==> src/rtl/hazard_scoreboard_if.sv <==
// hazard_scoreboard_if
// Bundles every D/E-stage signal exchanged between the pipeline and the
// hazard unit. The pipeline side uses the master modport. The hazard
// unit uses the slave modport.
//
// Pipeline -> hazard unit:
//   d_valid, d_rs, d_rt, d_rs_tuse, d_rt_tuse, d_rs_use, d_rt_use,
//   d_wen, d_dst, d_tnew, d_md_use, d_rs_rf, d_rt_rf,
//   e_rs_in, e_rt_in, stage_wdata, md_start, md_div
//
// Hazard unit -> pipeline:
//   stall, d_rs_fwd, d_rt_fwd, e_rs_fwd, e_rt_fwd, md_busy
interface hazard_scoreboard_if #(
  parameter int NSTAGE = 3,
  parameter int AW     = 5,
  parameter int DW     = 32,
  parameter int TW     = 2
);
  logic                 d_valid;
  logic [AW-1:0]        d_rs;
  logic [AW-1:0]        d_rt;
  logic [TW-1:0]        d_rs_tuse;
  logic [TW-1:0]        d_rt_tuse;
  logic                 d_rs_use;
  logic                 d_rt_use;
  logic                 d_wen;
  logic [AW-1:0]        d_dst;
  logic [TW-1:0]        d_tnew;
  logic                 d_md_use;
  logic [DW-1:0]        d_rs_rf;
  logic [DW-1:0]        d_rt_rf;
  logic [DW-1:0]        e_rs_in;
  logic [DW-1:0]        e_rt_in;
  logic [NSTAGE*DW-1:0] stage_wdata;
  logic                 md_start;
  logic                 md_div;
  logic                 stall;
  logic [DW-1:0]        d_rs_fwd;
  logic [DW-1:0]        d_rt_fwd;
  logic [DW-1:0]        e_rs_fwd;
  logic [DW-1:0]        e_rt_fwd;
  logic                 md_busy;

  modport master (
    output d_valid, d_rs, d_rt, d_rs_tuse, d_rt_tuse, d_rs_use, d_rt_use,
           d_wen, d_dst, d_tnew, d_md_use, d_rs_rf, d_rt_rf,
           e_rs_in, e_rt_in, stage_wdata, md_start, md_div,
    input  stall, d_rs_fwd, d_rt_fwd, e_rs_fwd, e_rt_fwd, md_busy
  );

  modport slave (
    input  d_valid, d_rs, d_rt, d_rs_tuse, d_rt_tuse, d_rs_use, d_rt_use,
           d_wen, d_dst, d_tnew, d_md_use, d_rs_rf, d_rt_rf,
           e_rs_in, e_rt_in, stage_wdata, md_start, md_div,
    output stall, d_rs_fwd, d_rt_fwd, e_rs_fwd, e_rt_fwd, md_busy
  );
endinterface

==> src/rtl/hazard_scoreboard.sv <==
// hazard_scoreboard
// This is the hazard unit for the in-order MIPS pipeline. A shift-register
// scoreboard tracks the register writes that are in flight across the
// post-decode stages: index 0 is E and index NSTAGE-1 is W. Each entry
// carries a Tnew countdown.
//
// From the scoreboard the unit computes three things:
//   - the D-stage stall
//   - forwarded operands for D
//   - forwarded operands for E
// It also runs the multiply/divide busy counter, and it stalls D-stage
// MDU users while that counter is running.
//
// Ports:
//   clk      rising-edge clock
//   reset_n  synchronous, active-low reset
//   bus      hazard_scoreboard_if.slave, which carries all D/E signals
//            (see the interface file for the list)
module hazard_scoreboard #(
  parameter int NSTAGE  = 3,
  parameter int AW      = 5,
  parameter int DW      = 32,
  parameter int TW      = 2,
  parameter int MUL_LAT = 5,
  parameter int DIV_LAT = 10
) (
  input  logic                clk,
  input  logic                reset_n,
  hazard_scoreboard_if.slave  bus
);

  localparam int MAX_LAT = (MUL_LAT > DIV_LAT) ? MUL_LAT : DIV_LAT;
  localparam int CW      = $clog2(MAX_LAT + 1);

  typedef struct packed {
    logic          hit;
    logic [TW-1:0] tnew;
    logic [DW-1:0] data;
  } match_t;

  // Scoreboard state.
  // Only entry 0's source addresses are ever consulted, so they are kept
  // as a single pair of registers rather than being shifted down the array.
  logic [NSTAGE-1:0]          ent_wen;
  logic [NSTAGE-1:0][AW-1:0]  ent_dst;
  logic [NSTAGE-1:0][TW-1:0]  ent_tnew;
  logic [AW-1:0]              e_src_rs;
  logic [AW-1:0]              e_src_rt;
  logic [CW-1:0]              md_cnt;

  match_t d_rs_m, d_rt_m, e_rs_m, e_rt_m;
  logic   rs_wait, rt_wait, md_block, md_busy_int, stall_int;

  // Youngest-writer search.
  // The loop walks from oldest to youngest, so the last hit wins and
  // older matches are shadowed. The window mask excludes stages that must
  // not be searched; E forwarding, for example, skips entry 0.
  // Register 0 is never matched.
  function automatic match_t find_youngest(
    input logic [AW-1:0]             addr,
    input logic [NSTAGE-1:0]         window,
    input logic [NSTAGE-1:0]         wen,
    input logic [NSTAGE-1:0][AW-1:0] dst,
    input logic [NSTAGE-1:0][TW-1:0] tnew,
    input logic [NSTAGE*DW-1:0]      wdata
  );
    match_t m;
    m = '0;
    if (addr != '0) begin
      for (int s = NSTAGE - 1; s >= 0; s--) begin
        if (window[s] && wen[s] && dst[s] == addr) begin
          m.hit  = 1'b1;
          m.tnew = tnew[s];
          m.data = wdata[s*DW +: DW];
        end
      end
    end
    return m;
  endfunction

  always_comb begin
    d_rs_m = find_youngest(bus.d_rs, {NSTAGE{1'b1}}, ent_wen, ent_dst,
                           ent_tnew, bus.stage_wdata);
    d_rt_m = find_youngest(bus.d_rt, {NSTAGE{1'b1}}, ent_wen, ent_dst,
                           ent_tnew, bus.stage_wdata);
    e_rs_m = find_youngest(e_src_rs, {{(NSTAGE-1){1'b1}}, 1'b0}, ent_wen,
                           ent_dst, ent_tnew, bus.stage_wdata);
    e_rt_m = find_youngest(e_src_rt, {{(NSTAGE-1){1'b1}}, 1'b0}, ent_wen,
                           ent_dst, ent_tnew, bus.stage_wdata);
  end

  // Stall logic.
  // A source stalls D when its producer will not have the value ready
  // by the time D needs it. MDU users also wait for the counter to drain.
  // A bubble in D never stalls.
  assign rs_wait     = bus.d_rs_use && d_rs_m.hit && (d_rs_m.tnew > bus.d_rs_tuse);
  assign rt_wait     = bus.d_rt_use && d_rt_m.hit && (d_rt_m.tnew > bus.d_rt_tuse);
  assign md_busy_int = (md_cnt != '0) || bus.md_start;
  assign md_block    = bus.d_md_use && md_busy_int;
  assign stall_int   = bus.d_valid && (rs_wait || rt_wait || md_block);

  assign bus.stall   = stall_int;
  assign bus.md_busy = md_busy_int;

  // Forwarding.
  // Only a finished result (tnew == 0) is forwarded. A pending result that
  // does not stall D is picked up later by E forwarding.
  assign bus.d_rs_fwd = (bus.d_rs_use && d_rs_m.hit && d_rs_m.tnew == '0) ?
                        d_rs_m.data : bus.d_rs_rf;
  assign bus.d_rt_fwd = (bus.d_rt_use && d_rt_m.hit && d_rt_m.tnew == '0) ?
                        d_rt_m.data : bus.d_rt_rf;
  assign bus.e_rs_fwd = (e_rs_m.hit && e_rs_m.tnew == '0) ? e_rs_m.data : bus.e_rs_in;
  assign bus.e_rt_fwd = (e_rt_m.hit && e_rt_m.tnew == '0) ? e_rt_m.data : bus.e_rt_in;

  // Scoreboard shift.
  // Entries age one stage per cycle with a saturating Tnew countdown.
  // A stalled D injects a bubble into E. The oldest entry falls off
  // the end of the array.
  always_ff @(posedge clk) begin
    if (!reset_n) begin
      ent_wen  <= '0;
      ent_dst  <= '0;
      ent_tnew <= '0;
      e_src_rs <= '0;
      e_src_rt <= '0;
    end else begin
      for (int s = NSTAGE - 1; s > 0; s--) begin
        ent_wen[s]  <= ent_wen[s-1];
        ent_dst[s]  <= ent_dst[s-1];
        ent_tnew[s] <= (ent_tnew[s-1] == '0) ? '0 : ent_tnew[s-1] - TW'(1);
      end
      if (stall_int) begin
        ent_wen[0]  <= 1'b0;
        ent_dst[0]  <= '0;
        ent_tnew[0] <= '0;
        e_src_rs    <= '0;
        e_src_rt    <= '0;
      end else begin
        ent_wen[0]  <= bus.d_wen && bus.d_valid;
        ent_dst[0]  <= bus.d_dst;
        ent_tnew[0] <= bus.d_tnew;
        e_src_rs    <= bus.d_rs;
        e_src_rt    <= bus.d_rt;
      end
    end
  end

  // MDU busy counter.
  // A start pulse loads the counter only when the unit is idle, so a
  // second start during an operation cannot extend the busy window.
  always_ff @(posedge clk) begin
    if (!reset_n) begin
      md_cnt <= '0;
    end else if (bus.md_start && md_cnt == '0) begin
      md_cnt <= bus.md_div ? CW'(DIV_LAT) : CW'(MUL_LAT);
    end else if (md_cnt != '0) begin
      md_cnt <= md_cnt - CW'(1);
    end
  end

endmodule
==> src/flat_wrapper.sv <==
// flat-port wrapper written by rule: the top's interface ports become plain ports
module hazard_scoreboard_flat 
#(
  parameter int NSTAGE  = 3,
  parameter int AW      = 5,
  parameter int DW      = 32,
  parameter int TW      = 2,
  parameter int MUL_LAT = 5,
  parameter int DIV_LAT = 10
)
  (clk, reset_n, bus_d_valid, bus_d_rs, bus_d_rt, bus_d_rs_tuse, bus_d_rt_tuse, bus_d_rs_use, bus_d_rt_use, bus_d_wen, bus_d_dst, bus_d_tnew, bus_d_md_use, bus_d_rs_rf, bus_d_rt_rf, bus_e_rs_in, bus_e_rt_in, bus_stage_wdata, bus_md_start, bus_md_div, bus_stall, bus_d_rs_fwd, bus_d_rt_fwd, bus_e_rs_fwd, bus_e_rt_fwd, bus_md_busy);
  hazard_scoreboard_if #(.NSTAGE(NSTAGE), .AW(AW), .DW(DW), .TW(TW)) bus_i ();
  input  logic clk;
  input  logic reset_n;
  input wire logic [$bits(bus_i.d_valid)-1:0] bus_d_valid;
  input wire logic [$bits(bus_i.d_rs)-1:0] bus_d_rs;
  input wire logic [$bits(bus_i.d_rt)-1:0] bus_d_rt;
  input wire logic [$bits(bus_i.d_rs_tuse)-1:0] bus_d_rs_tuse;
  input wire logic [$bits(bus_i.d_rt_tuse)-1:0] bus_d_rt_tuse;
  input wire logic [$bits(bus_i.d_rs_use)-1:0] bus_d_rs_use;
  input wire logic [$bits(bus_i.d_rt_use)-1:0] bus_d_rt_use;
  input wire logic [$bits(bus_i.d_wen)-1:0] bus_d_wen;
  input wire logic [$bits(bus_i.d_dst)-1:0] bus_d_dst;
  input wire logic [$bits(bus_i.d_tnew)-1:0] bus_d_tnew;
  input wire logic [$bits(bus_i.d_md_use)-1:0] bus_d_md_use;
  input wire logic [$bits(bus_i.d_rs_rf)-1:0] bus_d_rs_rf;
  input wire logic [$bits(bus_i.d_rt_rf)-1:0] bus_d_rt_rf;
  input wire logic [$bits(bus_i.e_rs_in)-1:0] bus_e_rs_in;
  input wire logic [$bits(bus_i.e_rt_in)-1:0] bus_e_rt_in;
  input wire logic [$bits(bus_i.stage_wdata)-1:0] bus_stage_wdata;
  input wire logic [$bits(bus_i.md_start)-1:0] bus_md_start;
  input wire logic [$bits(bus_i.md_div)-1:0] bus_md_div;
  output wire logic [$bits(bus_i.stall)-1:0] bus_stall;
  output wire logic [$bits(bus_i.d_rs_fwd)-1:0] bus_d_rs_fwd;
  output wire logic [$bits(bus_i.d_rt_fwd)-1:0] bus_d_rt_fwd;
  output wire logic [$bits(bus_i.e_rs_fwd)-1:0] bus_e_rs_fwd;
  output wire logic [$bits(bus_i.e_rt_fwd)-1:0] bus_e_rt_fwd;
  output wire logic [$bits(bus_i.md_busy)-1:0] bus_md_busy;
  assign bus_i.d_valid = bus_d_valid;
  assign bus_i.d_rs = bus_d_rs;
  assign bus_i.d_rt = bus_d_rt;
  assign bus_i.d_rs_tuse = bus_d_rs_tuse;
  assign bus_i.d_rt_tuse = bus_d_rt_tuse;
  assign bus_i.d_rs_use = bus_d_rs_use;
  assign bus_i.d_rt_use = bus_d_rt_use;
  assign bus_i.d_wen = bus_d_wen;
  assign bus_i.d_dst = bus_d_dst;
  assign bus_i.d_tnew = bus_d_tnew;
  assign bus_i.d_md_use = bus_d_md_use;
  assign bus_i.d_rs_rf = bus_d_rs_rf;
  assign bus_i.d_rt_rf = bus_d_rt_rf;
  assign bus_i.e_rs_in = bus_e_rs_in;
  assign bus_i.e_rt_in = bus_e_rt_in;
  assign bus_i.stage_wdata = bus_stage_wdata;
  assign bus_i.md_start = bus_md_start;
  assign bus_i.md_div = bus_md_div;
  assign bus_stall = bus_i.stall;
  assign bus_d_rs_fwd = bus_i.d_rs_fwd;
  assign bus_d_rt_fwd = bus_i.d_rt_fwd;
  assign bus_e_rs_fwd = bus_i.e_rs_fwd;
  assign bus_e_rt_fwd = bus_i.e_rt_fwd;
  assign bus_md_busy = bus_i.md_busy;
  hazard_scoreboard #(.NSTAGE(NSTAGE), .AW(AW), .DW(DW), .TW(TW), .MUL_LAT(MUL_LAT), .DIV_LAT(DIV_LAT)) u_core (.clk(clk), .reset_n(reset_n), .bus(bus_i));
endmodule
==> config.mk <==
export PLATFORM = ihp-sg13g2
export DESIGN_NAME = hazard_scoreboard_flat
export DESIGN_NICKNAME = d
export VERILOG_FILES = /design/src/rtl/hazard_scoreboard_if.sv /design/src/rtl/hazard_scoreboard.sv /design/src/flat_wrapper.sv
export SDC_FILE = /design/constraint.sdc
export NUM_CORES = 1
export LEC_CHECK = 0
export BUFFER_PORTS_ARGS = -buffer_cell sg13g2_buf_1
export CORE_ASPECT_RATIO = 1.75
export CORE_MARGIN = 20
export CORE_UTILIZATION = 52
export CTS_CLUSTER_DIAMETER = 40
export DETAILED_ROUTE_END_ITERATION = 6
export GPL_TIMING_DRIVEN = 0
export HOLD_SLACK_MARGIN = 0.1
export PLACE_DENSITY = 0.9
export SETUP_SLACK_MARGIN = 0.2
export SLEW_MARGIN = 20
export SYNTH_ARGS = -nofsm -noshare
export SYNTH_HDL_FRONTEND = slang
export SYNTH_SLANG_ARGS = --single-unit
==> constraint.sdc <==
create_clock -name clk -period 3.27 [get_ports clk]
set_clock_uncertainty 0.2 [all_clocks]
set_input_delay 0.1635 -clock clk [delete_from_list [all_inputs] [get_ports clk]]
set_output_delay 0.1635 -clock clk [all_outputs]
set_load 0.02 [all_outputs]
# [After elaboration in Yosys (flattened, before gate mapping)]
# Index checks and enable logic that the tools add are counted.
[word_totals] in_bits=254 ramBits=0 output_inout_bits=130 latchBits=0 rom_bits=0 ff_bits=38 mem_count=0 elab_cells=89
[op_classes] n_addsub=3 bitwise=1 n_shift=0 order_cmp=2 div_mod_pow=0 n_eq_ne=10 reduce_logical=41 muxes=21 mul=0
[op_table] op="$mux W35" count=14
[op_table] op="$mux W32" count=4
[op_table] op="$eq A5 B5 Y1" count=10
[op_table] op="$logic_and A1 B1 Y1" count=22
[op_table] op="$reduce_bool A5 Y1" count=4
[op_table] op="$logic_not A2 Y1" count=6
[op_table] op="$mux W4" count=3
[op_table] op="$reduce_or A2 Y1" count=3
[op_table] op="$gt A2 B2 Y1" count=2
[op_table] op="$logic_not A4 Y1" count=1
[op_table] op="$reduce_bool A4 Y1" count=1
[op_table] op="$sub A2 B1 Y2 const B" count=2
[op_table] op="$sub A4 B1 Y4 const B" count=1
[op_table] op="$logic_or A1 B1 Y1" count=3
[op_table] op="$reduce_bool A2 Y1" count=1
[op_table] op="$not A1 Y1" count=1

# [Depth between registers and ports, before layout]
# Gate-level depths: netlist (run 1).
[depth] depth_word=12 depth_mapped=12 mapped_depth_nobuf=8

# [Worst setup path before layout (run 1)]
# Ideal clock, no wire load.
[synth_timing] path_kind="reg2out" start="register u_core.ent_dst[9] in the netlist's numbering" end="output bus_d_rt_fwd[10]" path_slack_ns=1.351 required_ns=2.907 n_path_buf=4 arrival_time_ns=1.555 stages_incl_launch_ff=12 cell_sequence="dfrbpq_1 -> buf_8 -> xor2_1 -> nor4_2 -> nand2_2 -> buf_4 -> a221oi_1 -> a21oi_1 -> or4_1 -> buf_2 -> buf_4 -> mux2_1"
[synth_via] elab_chain_len=8 word_cells_on_any_way=9 classes_between="eq/ne: 1; mux: 4; reduce/logical: 4"
[synth_lines] item="from (decl)" line="hazard_scoreboard.sv:45" rtl="logic [NSTAGE-1:0][AW-1:0] ent_dst;"
[synth_lines] item="from (signal, indexed assignment)" line="hazard_scoreboard.sv:129" rtl="ent_dst[s] <= ent_dst[s-1];"
[synth_lines] item="$eq A5 B5 Y1 (*)" line="hazard_scoreboard.sv:71" rtl="if (window[s] && wen[s] && dst[s] == addr) begin"
[synth_lines] item="$logic_and A1 B1 Y1 (*)" line="hazard_scoreboard.sv:71"
[synth_lines] item="$mux W35 (*) (2 in series)" line="hazard_scoreboard.sv:71"
[synth_lines] item="$mux W35 (*)" line="hazard_scoreboard.sv:69" rtl="if (addr != '0) begin"
[synth_lines] item="$logic_not A2 Y1 / $logic_and A1 B1 Y1 (equally long branches)" line="hazard_scoreboard.sv:110" rtl="assign bus.d_rt_fwd = (bus.d_rt_use && d_rt_m.hit && d_rt_m.tnew == '0) ?"
[synth_lines] item="$logic_and A1 B1 Y1" line="hazard_scoreboard.sv:110"
[synth_lines] item="$mux W32 (*)" line="hazard_scoreboard.sv:110"
[synth_lines] item="to (decl)" line="flat_wrapper.sv:35" rtl="output wire logic [$bits(bus_i.d_rt_fwd)-1:0] bus_d_rt_fwd;"
# Every way passes the cells marked *; elsewhere a longest branch is shown, timed or not.

# [Worst setup path in the final report (run 1)]
[layout_timing] start="input bus_d_rs[3]" end="output bus_d_rs_fwd[16]"
[layout_via] elab_chain_len=9 word_cells_on_any_way=15 classes_between="eq/ne: 3; mux: 5; reduce/logical: 7"
[layout_lines] item="from (decl)" line="flat_wrapper.sv:16" rtl="input wire logic [$bits(bus_i.d_rs)-1:0] bus_d_rs;"
[layout_lines] item="$eq A5 B5 Y1" line="hazard_scoreboard.sv:71"
[layout_lines] item="$logic_and A1 B1 Y1" line="hazard_scoreboard.sv:71"
[layout_lines] item="$mux W35 (3 in series)" line="hazard_scoreboard.sv:71"
[layout_lines] item="$mux W35 (*)" line="hazard_scoreboard.sv:69"
[layout_lines] item="$logic_not A2 Y1 / $logic_and A1 B1 Y1 (equally long branches)" line="hazard_scoreboard.sv:108" rtl="assign bus.d_rs_fwd = (bus.d_rs_use && d_rs_m.hit && d_rs_m.tnew == '0) ?"
[layout_lines] item="$logic_and A1 B1 Y1" line="hazard_scoreboard.sv:108"
[layout_lines] item="$mux W32 (*)" line="hazard_scoreboard.sv:108"
[layout_lines] item="to (decl)" line="flat_wrapper.sv:34" rtl="output wire logic [$bits(bus_i.d_rs_fwd)-1:0] bus_d_rs_fwd;"
# Marked as above.

==> summary.txt, run 1 <==
top cells by area, synth: mux2_1 (22%), dfrbpq_1 (18%), a21oi_1 (12%)
initial DRC count: 838
Tot GR Track Use: 16.9%
Final Hold Viols: 0
worst path cell trace: dlygate4sd3_1, buf_1, xnor2_1, and2_1, and2_1, buf_2, buf_2, nor2_1, a221oi_1, nand3_1, buf_2, buf_4, buf_1, mux2_1, buf_1
WHS Endpoint: u_core.ent_tnew[4]
crit path max fanout: 8
Mapped Area: 10400 sq um
WL per Instance: 32.1 um
crit path time final: 3030 ps
most common cell after layout, fill and taps aside: buf_1
sequential power share: 45.0%
max-slew violations: 0
post-synthesis cell count: 827
count of final setup violators: 0
Max Cap Violations: 0
initial antenna violation count: 0
Avg Cell Area, Syn: 12.5 sq um
vias per cell: 6.42
post-synthesis compound-gate area fraction: 21.3%
R2R depth: 14
combinational fraction of design power: 33.9%
Bufs and invs on worst path: 8
actual slew at the worst max-slew pin: 299 ps
largest net degree at the start of global routing: 9
I/O Pins: 384
library cells used by synthesis: 33
vias: 8637
critical path data required time: 2910 ps
Initial Utilization: 53.6%
sw frac: 28.1%
Residual DRC: 0
post-synthesis xor/xnor area fraction: 7.14%
top-area cell type share of the netlist area: 22.4%
post-layout instance count excluding filler cells: 1346
gpl congestion: 0.673
share of cells above drive strength 1: 4.01%
family with the most delay on the worst path: buffers and inverters
RSZ-0062 raised after global routing: no
Final HPWL DP: 36400 um
Worst Path Arrival: 2670 ps
setup TNS: 0 ps
chip height: 227 um
status: completed
Clock Power Share: 21.1%
number of global-route vias before repair: 7938
max-fanout violation count: 0
Layout Nets: 1600
htree depth: 3
reg2reg setup slack: 600 ps
Top FF cell, synth: dfrbpq_1
cell internal pwr: 0.00112 W
HP Class: reg2reg
fin util: 75.5%
Row Count: 48
crit start category: primary input
1st-pass router iterations: 5
CTS tree: done
total congestion overflow: 0
hold path cells: 1
kind of end point of the critical path: output pin
post-route ant nets: 0
VDD IR max: 2.58 mV
core area: 19300 sq um
post-synth top area cell: mux2_1
worst reg2reg endpoint: u_core.ent_dst[4]
area grow syn2layout: 40.7%
crit path kind: in2out
CTS max path bufs: 2
largest family of logic cells by synthesized area: multiplexers
switching pwr: 0.000437 W
fmax: 0.330 GHz
hold wc startpoint: u_core.ent_tnew[2]
Root Driver: buf_8
Synth Warn #: 1
IO Port Bufs: 374
final wirelength: 43200 um
latest clock arrival within the worst-skew pair: 170 ps
CTS sink count: 38
tap cell count: 0
Reg clk slew, reported paths: 30 ps
Chip Width: 147 um
sequential share of the synthesized area: 18.0%
Worst R2R Start: u_core.ent_dst[2]
diode count: 0
DIE AREA: 33300 sq um
mux cell area share after synthesis: 22.4%
Worst path slowest cell: dlygate4sd3_1
PwrDens: 107 nW/um^2
Rel. slew slack: 88.1%
Inst Count DP: 1298
Simple-Gate Fraction of Synth Area: 21.7%
most frequent cells in the layout: buf_1 (499), a21oi_1 (138), mux2_1 (128), nor2_1 (104), nand2_1 (74)
leakage: 385 nW
Critical Path Max Stage Delay: 360 ps
TritonCTS buffer count: 9
fin crit share: 92.8%
first-pass GRT wire length: 61500 um
Synth Register Bits: 38
## worst max path at each step
stage | cells past startpoint | slack, ps | end | from
floorplan | 11 | 1350 | bus_d_rt_fwd[10] | u_core.ent_dst[9]
global placement | 13 | 830 | bus_e_rt_fwd[18] | u_core.ent_dst[6]
detailed placement | 15 | 430 | u_core.ent_dst[2] | bus_d_rs[1]
CTS | 14 | 290 | bus_d_rt_fwd[6] | bus_d_rt[4]
global route | 15 | 100 | bus_d_rs_fwd[16] | bus_d_rs[3]
finish | 15 | 240 | bus_d_rs_fwd[16] | bus_d_rs[3]
## cell type report
| type | instances | area (sq um) |
|---|---|---|
| clock buffers | 9 | 212 |
| clock inverters | 2 | 10.9 |
| inverters | 28 | 152 |
| multi-input cells | 671 | 7550 |
| flip-flops and latches | 38 | 1860 |
| fillers | 926 | 4750 |
| plain buffers | 89 | 818 |
| repair buffers | 471 | 3700 |
| tie cells | 38 | 276 |
## sequential cells by signal, summed over array words and instances, names as in the netlist
name / cells
u_core.ent_dst: 15
u_core.ent_tnew: 6
u_core.e_src_rs: 5
u_core.e_src_rt: 5
u_core.md_cnt: 4
u_core.ent_wen: 3
## metrics by stage
stage               hold WS [ps]  setup slack, ps  cell area [sq um]  power [W]
global placement            68.7              834              13400    0.00116
floorplan                   50.1             1350              10600   0.000982
global route                 116              100              14600    0.00162
finish                       104              237              14600    0.00156
detailed placement          78.8              429              13800    0.00118
CTS                          106              286              14500    0.00154
## power groups by stage
stage / registers (W) / logic [W] / clock network (W)
floorplan: 0.000698 / 0.000284 / 0
global placement: 0.000702 / 0.000456 / 0
detailed placement: 0.000704 / 0.000476 / 0
CTS: 0.000699 / 0.000508 / 0.000331
global route: 0.000704 / 0.000567 / 0.000351
finish: 0.000701 / 0.000528 / 0.000329
## repair_timing
| action | in CTS | in global routing |
|---|---|---|
| gates resized for setup | 0 | 4 |
| hold buffers | 31 | 0 |
| endpoints found under the setup margin | 0 | 48 |
| hold endpoints to repair | 28 | 0 |
| setup buffers | 0 | 6 |
## synthesized netlist by cell type, drive strengths merged, types with 4 or more instances
master  number
a21o         5
a21oi      138
a221oi       5
a22oi       71
and2        24
and3         5
buf         89
dfrbpq      38
inv         28
mux2       128
nand2       75
nand2b       5
nand3        5
nor2       105
nor2b        4
nor3        22
nor4        15
o21ai        6
xnor2       16
xor2        35
## metal layers
layer   up-vias  wire, um  GRT usage (%)
Metal4       22      5110           1.88
Metal2     3972     20100           45.1
Metal1     3938         -              -
Metal5        -       162              0
Metal3      705     17800           23.5
## cell families after synthesis
group | count (synthesis)
simple gates | 267
flops | 38
other cells | 1
buf+inv | 117
compound gates | 225
xor+xnor | 51
mux | 128
(Power assumes the default switching activity.)
==> inputs of run 2 (changes only) <==
--- a/config.mk
+++ b/config.mk
@@ -8,12 +8,12 @@
 export BUFFER_PORTS_ARGS = -buffer_cell sg13g2_buf_1
 export CORE_ASPECT_RATIO = 1.75
 export CORE_MARGIN = 20
-export CORE_UTILIZATION = 52
+export CORE_UTILIZATION = 31
 export CTS_CLUSTER_DIAMETER = 40
+export CTS_CLUSTER_SIZE = 6
 export DETAILED_ROUTE_END_ITERATION = 6
 export GPL_TIMING_DRIVEN = 0
 export HOLD_SLACK_MARGIN = 0.1
-export PLACE_DENSITY = 0.9
 export SETUP_SLACK_MARGIN = 0.2
 export SLEW_MARGIN = 20
 export SYNTH_ARGS = -nofsm -noshare
==> run 2 against run 1 <==
Compared with the run above: die area is 51% higher; sequential power about the same; design area shrank 0.39%; global-route usage shrank 6.0 points; wire length shrank 1.7%; utilization fell by 31 points; sequential share of layout area is essentially flat; count of clock-buffer cells in the layout stayed put; total power fell by 1.3%; flip-flop and latch count is the same; critical path type is now reg2out; largest power group unchanged.
==> summary.txt, run 2 (synthesis results as in run 1) <==
worst reg2reg endpoint: u_core.e_src_rt[3] (was u_core.ent_dst[4])
fin util: 44.3% (was 75.5%)
crit start category: flop (was primary input)
fmax: 0.347 GHz (was 0.330 GHz)
largest net degree at the start of global routing: 11 (was 9)
initial DRC count: 540 (was 838)
status: completed (unchanged)
family with the most delay on the worst path: buffers and inverters (unchanged)
critical path's most frequent cell: buf_2
HP Class: reg2reg (unchanged)
reg2reg setup slack: 500 ps (was 600 ps)
max reg flops: 15 (unchanged)
fin crit share: 88.1% (was 92.8%)
post-route ant nets: 0 (unchanged)
Root Driver: buf_8 (unchanged)
Top reg by flops: u_core.ent_dst (unchanged)
Worst Path Arrival: 2520 ps (was 2670 ps)
number of global-route vias before repair: 7539 (was 7938)
total congestion overflow: 0 (unchanged)
CTS max path bufs: 2 (unchanged)
Final HPWL DP: 37200 um (was 36400 um)
routed wl Metal3: 17100 um (was 17800 um)
final wirelength: 42500 um (was 43200 um)
Rel. slew slack: 87.4% (was 88.1%)
vias: 7849 (was 8637)
wire length on Metal2: 23000 um (was 20100 um)
max-fanout violation count: 0 (unchanged)
kind of end point of the critical path: output pin (unchanged)
PwrDens: 106 nW/um^2 (was 107 nW/um^2)
first-pass GRT wire length: 59900 um (was 61500 um)
Max Cap Violations: 0 (unchanged)
chip height: 282 um (was 227 um)
critical path data required time: 2910 ps (about the same)
Bufs and invs on worst path: 6 (was 8)
VDD IR max: 2.18 mV (was 2.58 mV)
Layout Nets: 1594 (was 1600)
Filler cells: 2126 (was 926)
Top Metal Used: Metal5 (unchanged)
Tot GR Track Use: 10.9% (was 16.9%)
Row Count: 63 (was 48)
critical path depth: 13 (was 15)
I/O Pins: 384 (unchanged)
actual slew at the worst max-slew pin: 316 ps (was 299 ps)
Worst Setup EP: bus_d_rs_fwd[18] (was bus_d_rs_fwd[16])
Final Hold Viols: 0 (unchanged)
area grow syn2layout: 40.2% (was 40.7%)
diode count: 0 (unchanged)
vias per cell: 5.86 (was 6.42)
DIE AREA: 50200 sq um (was 33300 sq um)
RSZ-0062 raised after global routing: no (unchanged)
critical path startpoint: u_core.ent_dst[1] (was bus_d_rs[3])
crit path kind: reg2out (was in2out)
setup TNS: 0 ps (unchanged)
initial antenna violation count: 0 (unchanged)
Critical Path Max Stage Delay: 300 ps (was 360 ps)
WL per Instance: 31.7 um (was 32.1 um)
CTS tree: done (unchanged)
crit path max fanout: 8 (unchanged)
TritonCTS buffer count: 9 (unchanged)
IO Port Bufs: 374 (unchanged)
Chip Width: 178 um (was 147 um)
core area: 32800 sq um (was 19300 sq um)
share of cells above drive strength 1: 4.18% (was 4.01%)
max-slew violations: 0 (unchanged)
most common cell after layout, fill and taps aside: buf_1 (unchanged)
leakage: 1200 nW (was 385 nW)
hold wc startpoint: u_core.ent_tnew[2] (unchanged)
crit path time final: 2880 ps (was 3030 ps)
Residual DRC: 0 (unchanged)
Reg clk slew, reported paths: 30 ps (about the same)
1st-pass router iterations: 5 (unchanged)
Metal4 routed WL: 2330 um (was 5110 um)
htree depth: 3 (unchanged)
tap cell count: 0 (unchanged)
Worst path slowest cell: nor4_2 (was dlygate4sd3_1)
Worst R2R Start: u_core.ent_dst[1] (was u_core.ent_dst[2])
count of final setup violators: 0 (unchanged)
worst path cell trace: xor2_1, nor4_2, and2_1, buf_2, buf_2, nor2_1, a221oi_1, nand3_1, buf_2, buf_4, buf_1, mux2_1, buf_1 (was dlygate4sd3_1, buf_1, xnor2_1, and2_1, and2_1, buf_2, buf_2, nor2_1, a221oi_1, nand3_1, buf_2, buf_4, buf_1, mux2_1, buf_1)
latest clock arrival within the worst-skew pair: 170 ps (about the same)
most frequent cells in the layout: buf_1 (494), a21oi_1 (138), mux2_1 (128), nor2_1 (103), nand2_1 (74) (was buf_1 (499), a21oi_1 (138), mux2_1 (128), nor2_1 (104), nand2_1 (74))
final hold slack: 108 ps (was 104 ps)
gpl congestion: 0.532 (was 0.673)
R2R depth: 14 (unchanged)
Initial Utilization: 31.6% (was 53.6%)
Regs by FF count: u_core.ent_dst (15), u_core.ent_tnew (6) (unchanged)
CTS sink count: 38 (unchanged)
[run 2: changes by cell type in the layout (fill, tap and decap cells not counted), sizes merged]
cell | before | now
buf | 538 | 534
dlygate4sd3 | 31 | 29
[run 2: final cells by class]
cell class | instances | area [sq um] | area share, %
sequential | 38 | 1860 | 12.8
multi-input combinational | 671 | 7560 | 52.0
clock buffer | 9 | 212 | 1.46
buffer | 89 | 820 | 5.64
clock inverter | 2 | 10.9 | 0.0749
timing repair buffer | 465 | 3640 | 25.1
inverter | 28 | 152 | 1.05
tie | 38 | 276 | 1.90
[run 2: how the worst min path moves through the flow]
stage,cells after the start,to
final,1,u_core.ent_tnew[4]
after global routing,1,u_core.ent_tnew[4]
after CTS,1,u_core.ent_tnew[4]
after detailed placement,1,u_core.ent_wen[1]
after global placement,2,u_core.ent_tnew[3]
after floorplan,2,u_core.ent_tnew[0]
[run 2: report_power, final]
| part | switching, W | total [W] | internal [W] |
|---|---|---|---|
| Sequential | 0.0000209 | 0.000699 | 0.000678 |
| Combinational | 0.000273 | 0.000511 | 0.000238 |
| Clock | 0.000123 | 0.000328 | 0.000203 |
[run 2: repair_timing]
action                     in CTS  in global routing
gates resized for setup         1                  5
hold buffers                   29                  0
setup buffers                   0                  2
setup endpoints to repair      24                 87
pin swaps                       0                  1
hold endpoints to repair       27                  0
[run 2: metrics by stage]
stage | cell area, sq um | cells | power [W] | setup WS [ps]
after floorplan | 10600 | 864 | 0.000982 | 1350
after global placement | 13400 | 1238 | 0.00117 | 630
after detailed placement | 13800 | 1297 | 0.00118 | 190
after CTS | 14500 | 1337 | 0.00154 | 212
after global routing | 14500 | 1340 | 0.00161 | 242
final | 14500 | 1340 | 0.00154 | 389
[run 2: layer usage]
metal	vias up	global-route usage, %
Metal4	2	0.114
Metal1	3918	-
Metal5	-	0
Metal3	305	14.7
Metal2	3624	30.4
==> inputs of run 3 (changes only) <==
--- a/config.mk
+++ b/config.mk
@@ -14,6 +14,7 @@
 export DETAILED_ROUTE_END_ITERATION = 6
 export GPL_TIMING_DRIVEN = 0
 export HOLD_SLACK_MARGIN = 0.1
+export REMOVE_ABC_BUFFERS = 1
 export SETUP_SLACK_MARGIN = 0.2
 export SLEW_MARGIN = 20
 export SYNTH_ARGS = -nofsm -noshare
==> run 3 against run 2 <==
Compared with the run above: utilization is 1.3 points lower; sequential share of layout area is 0.39 points higher; clock power hardly changed; die area stayed put; total power is 1.4% lower; flip-flop and latch count stayed put; non-clock buffer count is 40 lower; global-route usage is 0.27 points higher; design area is 2.9% lower; critical endpoint is now bus_d_rs_fwd[12]; largest power group unchanged; highest routed layer unchanged.
==> summary.txt, run 3 (synthesis results as in run 1) <==
fin crit share: 88.6% (was 88.1%)
status: completed (unchanged)
sw frac: 27.2% (was 27.1%)
leakage: 1210 nW (was 1200 nW)
Final Hold Viols: 0 (unchanged)
max reg flops: 15 (unchanged)
Worst Path Arrival: 2530 ps (was 2520 ps)
combinational fraction of design power: 31.9% (was 33.2%)
fmax: 0.345 GHz (was 0.347 GHz)
switching pwr: 0.000413 W (was 0.000417 W)
max-slew violations: 0 (unchanged)
register area: 1860 sq um (about the same)
actual slew at the worst max-slew pin: 287 ps (was 316 ps)
first-pass GRT wire length: 61100 um (was 59900 um)
HP Class: reg2reg (unchanged)
Layout Nets: 1554 (was 1594)
latest clock arrival within the worst-skew pair: 170 ps (about the same)
chip height: 282 um (unchanged)
Regs by FF count: u_core.ent_dst (15), u_core.ent_tnew (6) (unchanged)
final wirelength: 43600 um (was 42500 um)
vias per cell: 5.99 (was 5.86)
IO Port Bufs: 383 (was 374)
WL per Instance: 33.6 um (was 31.7 um)
Critical Path Max Stage Delay: 270 ps (was 300 ps)
Root Driver: buf_8 (unchanged)
Multi-input gate area: 7560 sq um (about the same)
1st-pass router iterations: 5 (unchanged)
Chip Width: 178 um (unchanged)
most frequent cells in the layout: buf_1 (459), a21oi_1 (136), mux2_1 (128), nor2_1 (104), nand2_1 (74) (was buf_1 (494), a21oi_1 (138), mux2_1 (128), nor2_1 (103), nand2_1 (74))
vias: 7785 (was 7849)
placed standard-cell area: 13300 sq um (was 13800 sq um)
max-fanout violation count: 0 (unchanged)
htree depth: 3 (unchanged)
Max Cap Violations: 0 (unchanged)
RSZ-0062 raised after global routing: yes (was no)
Rel. slew slack: 88.5% (was 87.4%)
kind of end point of the critical path: output pin (unchanged)
worst path cell trace: xor2_1, nor4_2, and2_1, buf_2, nor2_1, a221oi_1, nand3_1, buf_2, buf_2, buf_2, mux2_1, buf_1 (was xor2_1, nor4_2, and2_1, buf_2, buf_2, nor2_1, a221oi_1, nand3_1, buf_2, buf_4, buf_1, mux2_1, buf_1)
Row Count: 63 (unchanged)
fin area: 14100 sq um (was 14500 sq um)
critical path data required time: 2910 ps (about the same)
CTS tree: done (unchanged)
PwrDens: 107 nW/um^2 (was 106 nW/um^2)
crit path max fanout: 8 (unchanged)
Worst path slowest cell: dfrbpq_1 (was nor4_2)
largest net degree at the start of global routing: 9 (was 11)
CTS sink count: 38 (unchanged)
Reg clk slew, reported paths: 30 ps (about the same)
TritonCTS buffer count: 9 (unchanged)
share of cells above drive strength 1: 4.31% (was 4.18%)
Clock Power Share: 21.7% (was 21.3%)
sequential power share: 46.4% (was 45.5%)
VDD IR max: 3.37 mV (was 2.18 mV)
initial DRC count: 535 (was 540)
most common cell after layout, fill and taps aside: buf_1 (unchanged)
Filler cells: 2178 (was 2126)
crit start category: flop (unchanged)
I/O Pins: 384 (unchanged)
total congestion overflow: 0 (unchanged)
Initial Utilization: 31.6% (unchanged)
tap cell count: 0 (unchanged)
core area: 32800 sq um (unchanged)
Residual DRC: 0 (unchanged)
crit path kind: reg2out (unchanged)
Final HPWL DP: 37600 um (was 37200 um)
critical path's most frequent cell: buf_2 (unchanged)
crit path time final: 2900 ps (was 2880 ps)
initial antenna violation count: 0 (unchanged)
Total Power: 0.00152 W (was 0.00154 W)
diode count: 0 (unchanged)
cell internal pwr: 0.00110 W (was 0.00112 W)
number of global-route vias before repair: 7516 (was 7539)
fin util: 43.0% (was 44.3%)
Top reg by flops: u_core.ent_dst (unchanged)
CTS max path bufs: 2 (unchanged)
count of final setup violators: 0 (unchanged)
Tot GR Track Use: 11.2% (was 10.9%)
post-route ant nets: 0 (unchanged)
gpl congestion: 0.563 (was 0.532)
area grow syn2layout: 36.2% (was 40.2%)
DIE AREA: 50200 sq um (unchanged)
==> run 3: changes by cell type in the layout (fill, tap and decap cells not counted), moves of 2 or more <==
| cell | before | now |
|---|---|---|
| a21oi_2 | 0 | 2 |
| dlygate4sd3_1 | 29 | 27 |
| buf_4 | 13 | 2 |
| a21oi_1 | 138 | 136 |
| buf_2 | 16 | 26 |
| buf_1 | 494 | 459 |
==> run 3: final timing paths <==
kind | from | to | slack [ps] | cells past startpoint
setup / recovery | u_core.ent_dst[8] | bus_d_rs_fwd[12] | 370 | 12
hold / removal | u_core.ent_dst[3] | u_core.ent_dst[8] | 100 | 1
setup reg to reg | u_core.ent_dst[2] | u_core.e_src_rs[3] | 560 | 13
hold reg to reg | u_core.ent_dst[3] | u_core.ent_dst[8] | 100 | 1
==> run 3: critical path, delay by kind of cell (launching register included) <==
kind,cells,cell delay (ps)
and+or+nand+nor,4,640
muxes,1,170
buffers and inverters,5,890
xor gates and xnor gates,1,120
AOI/OAI and AO/OA,1,260
DFF,1,270
==> run 3: layout make-up <==
cell class | count | share of cell area (%)
repair buffers | 514 | 28.6
multi-input cells | 671 | 53.6
tie cells | 38 | 1.95
inverters | 28 | 1.08
flip-flops and latches | 38 | 13.2
clock inverters | 2 | 0.0771
clock buffers | 9 | 1.50
==> run 3: timing repair <==
| action | CTS | global route |
|---|---|---|
| setup endpoints to repair | 105 | 63 |
| gates resized for setup | 25 | 11 |
| setup buffers | 2 | 3 |
| hold endpoints to repair | 27 | 0 |
| hold buffers | 27 | 0 |
| pin swaps | 2 | 3 |
==> run 3: metrics by stage <==
stage                     hold WS [ps]  TNS, ps  setup slack (ps)  cells
after floorplan                   49.0   -27260              -448    775
after global placement            66.9  -238780             -2650   1158
after detailed placement          71.4    -2290              -140   1257
after CTS                          103        0               201   1297
after global routing               127        0               196   1300
final                              104        0               372   1300
==> run 3: layer usage <==
layer	routed length, um	part of all wire (%)	vias to the layer above	GRT usage [%]
Metal1	-	-	3840	-
Metal2	21100	48	3633	27.7
Metal3	20200	46	309	17.5
Metal4	2360	5.4	3	0.378
Metal5	23	0.053	-	0
==> run 3: power groups by stage <==
| stage | Clock (W) | Combinational (W) | Sequential [W] |
|---|---|---|---|
| after floorplan | 0 | 0.000259 | 0.000701 |
| after global placement | 0 | 0.000439 | 0.000708 |
| after detailed placement | 0 | 0.000449 | 0.000709 |
| after CTS | 0.000333 | 0.000476 | 0.000704 |
| after global routing | 0.000349 | 0.000524 | 0.000708 |
| final | 0.000329 | 0.000483 | 0.000704 |
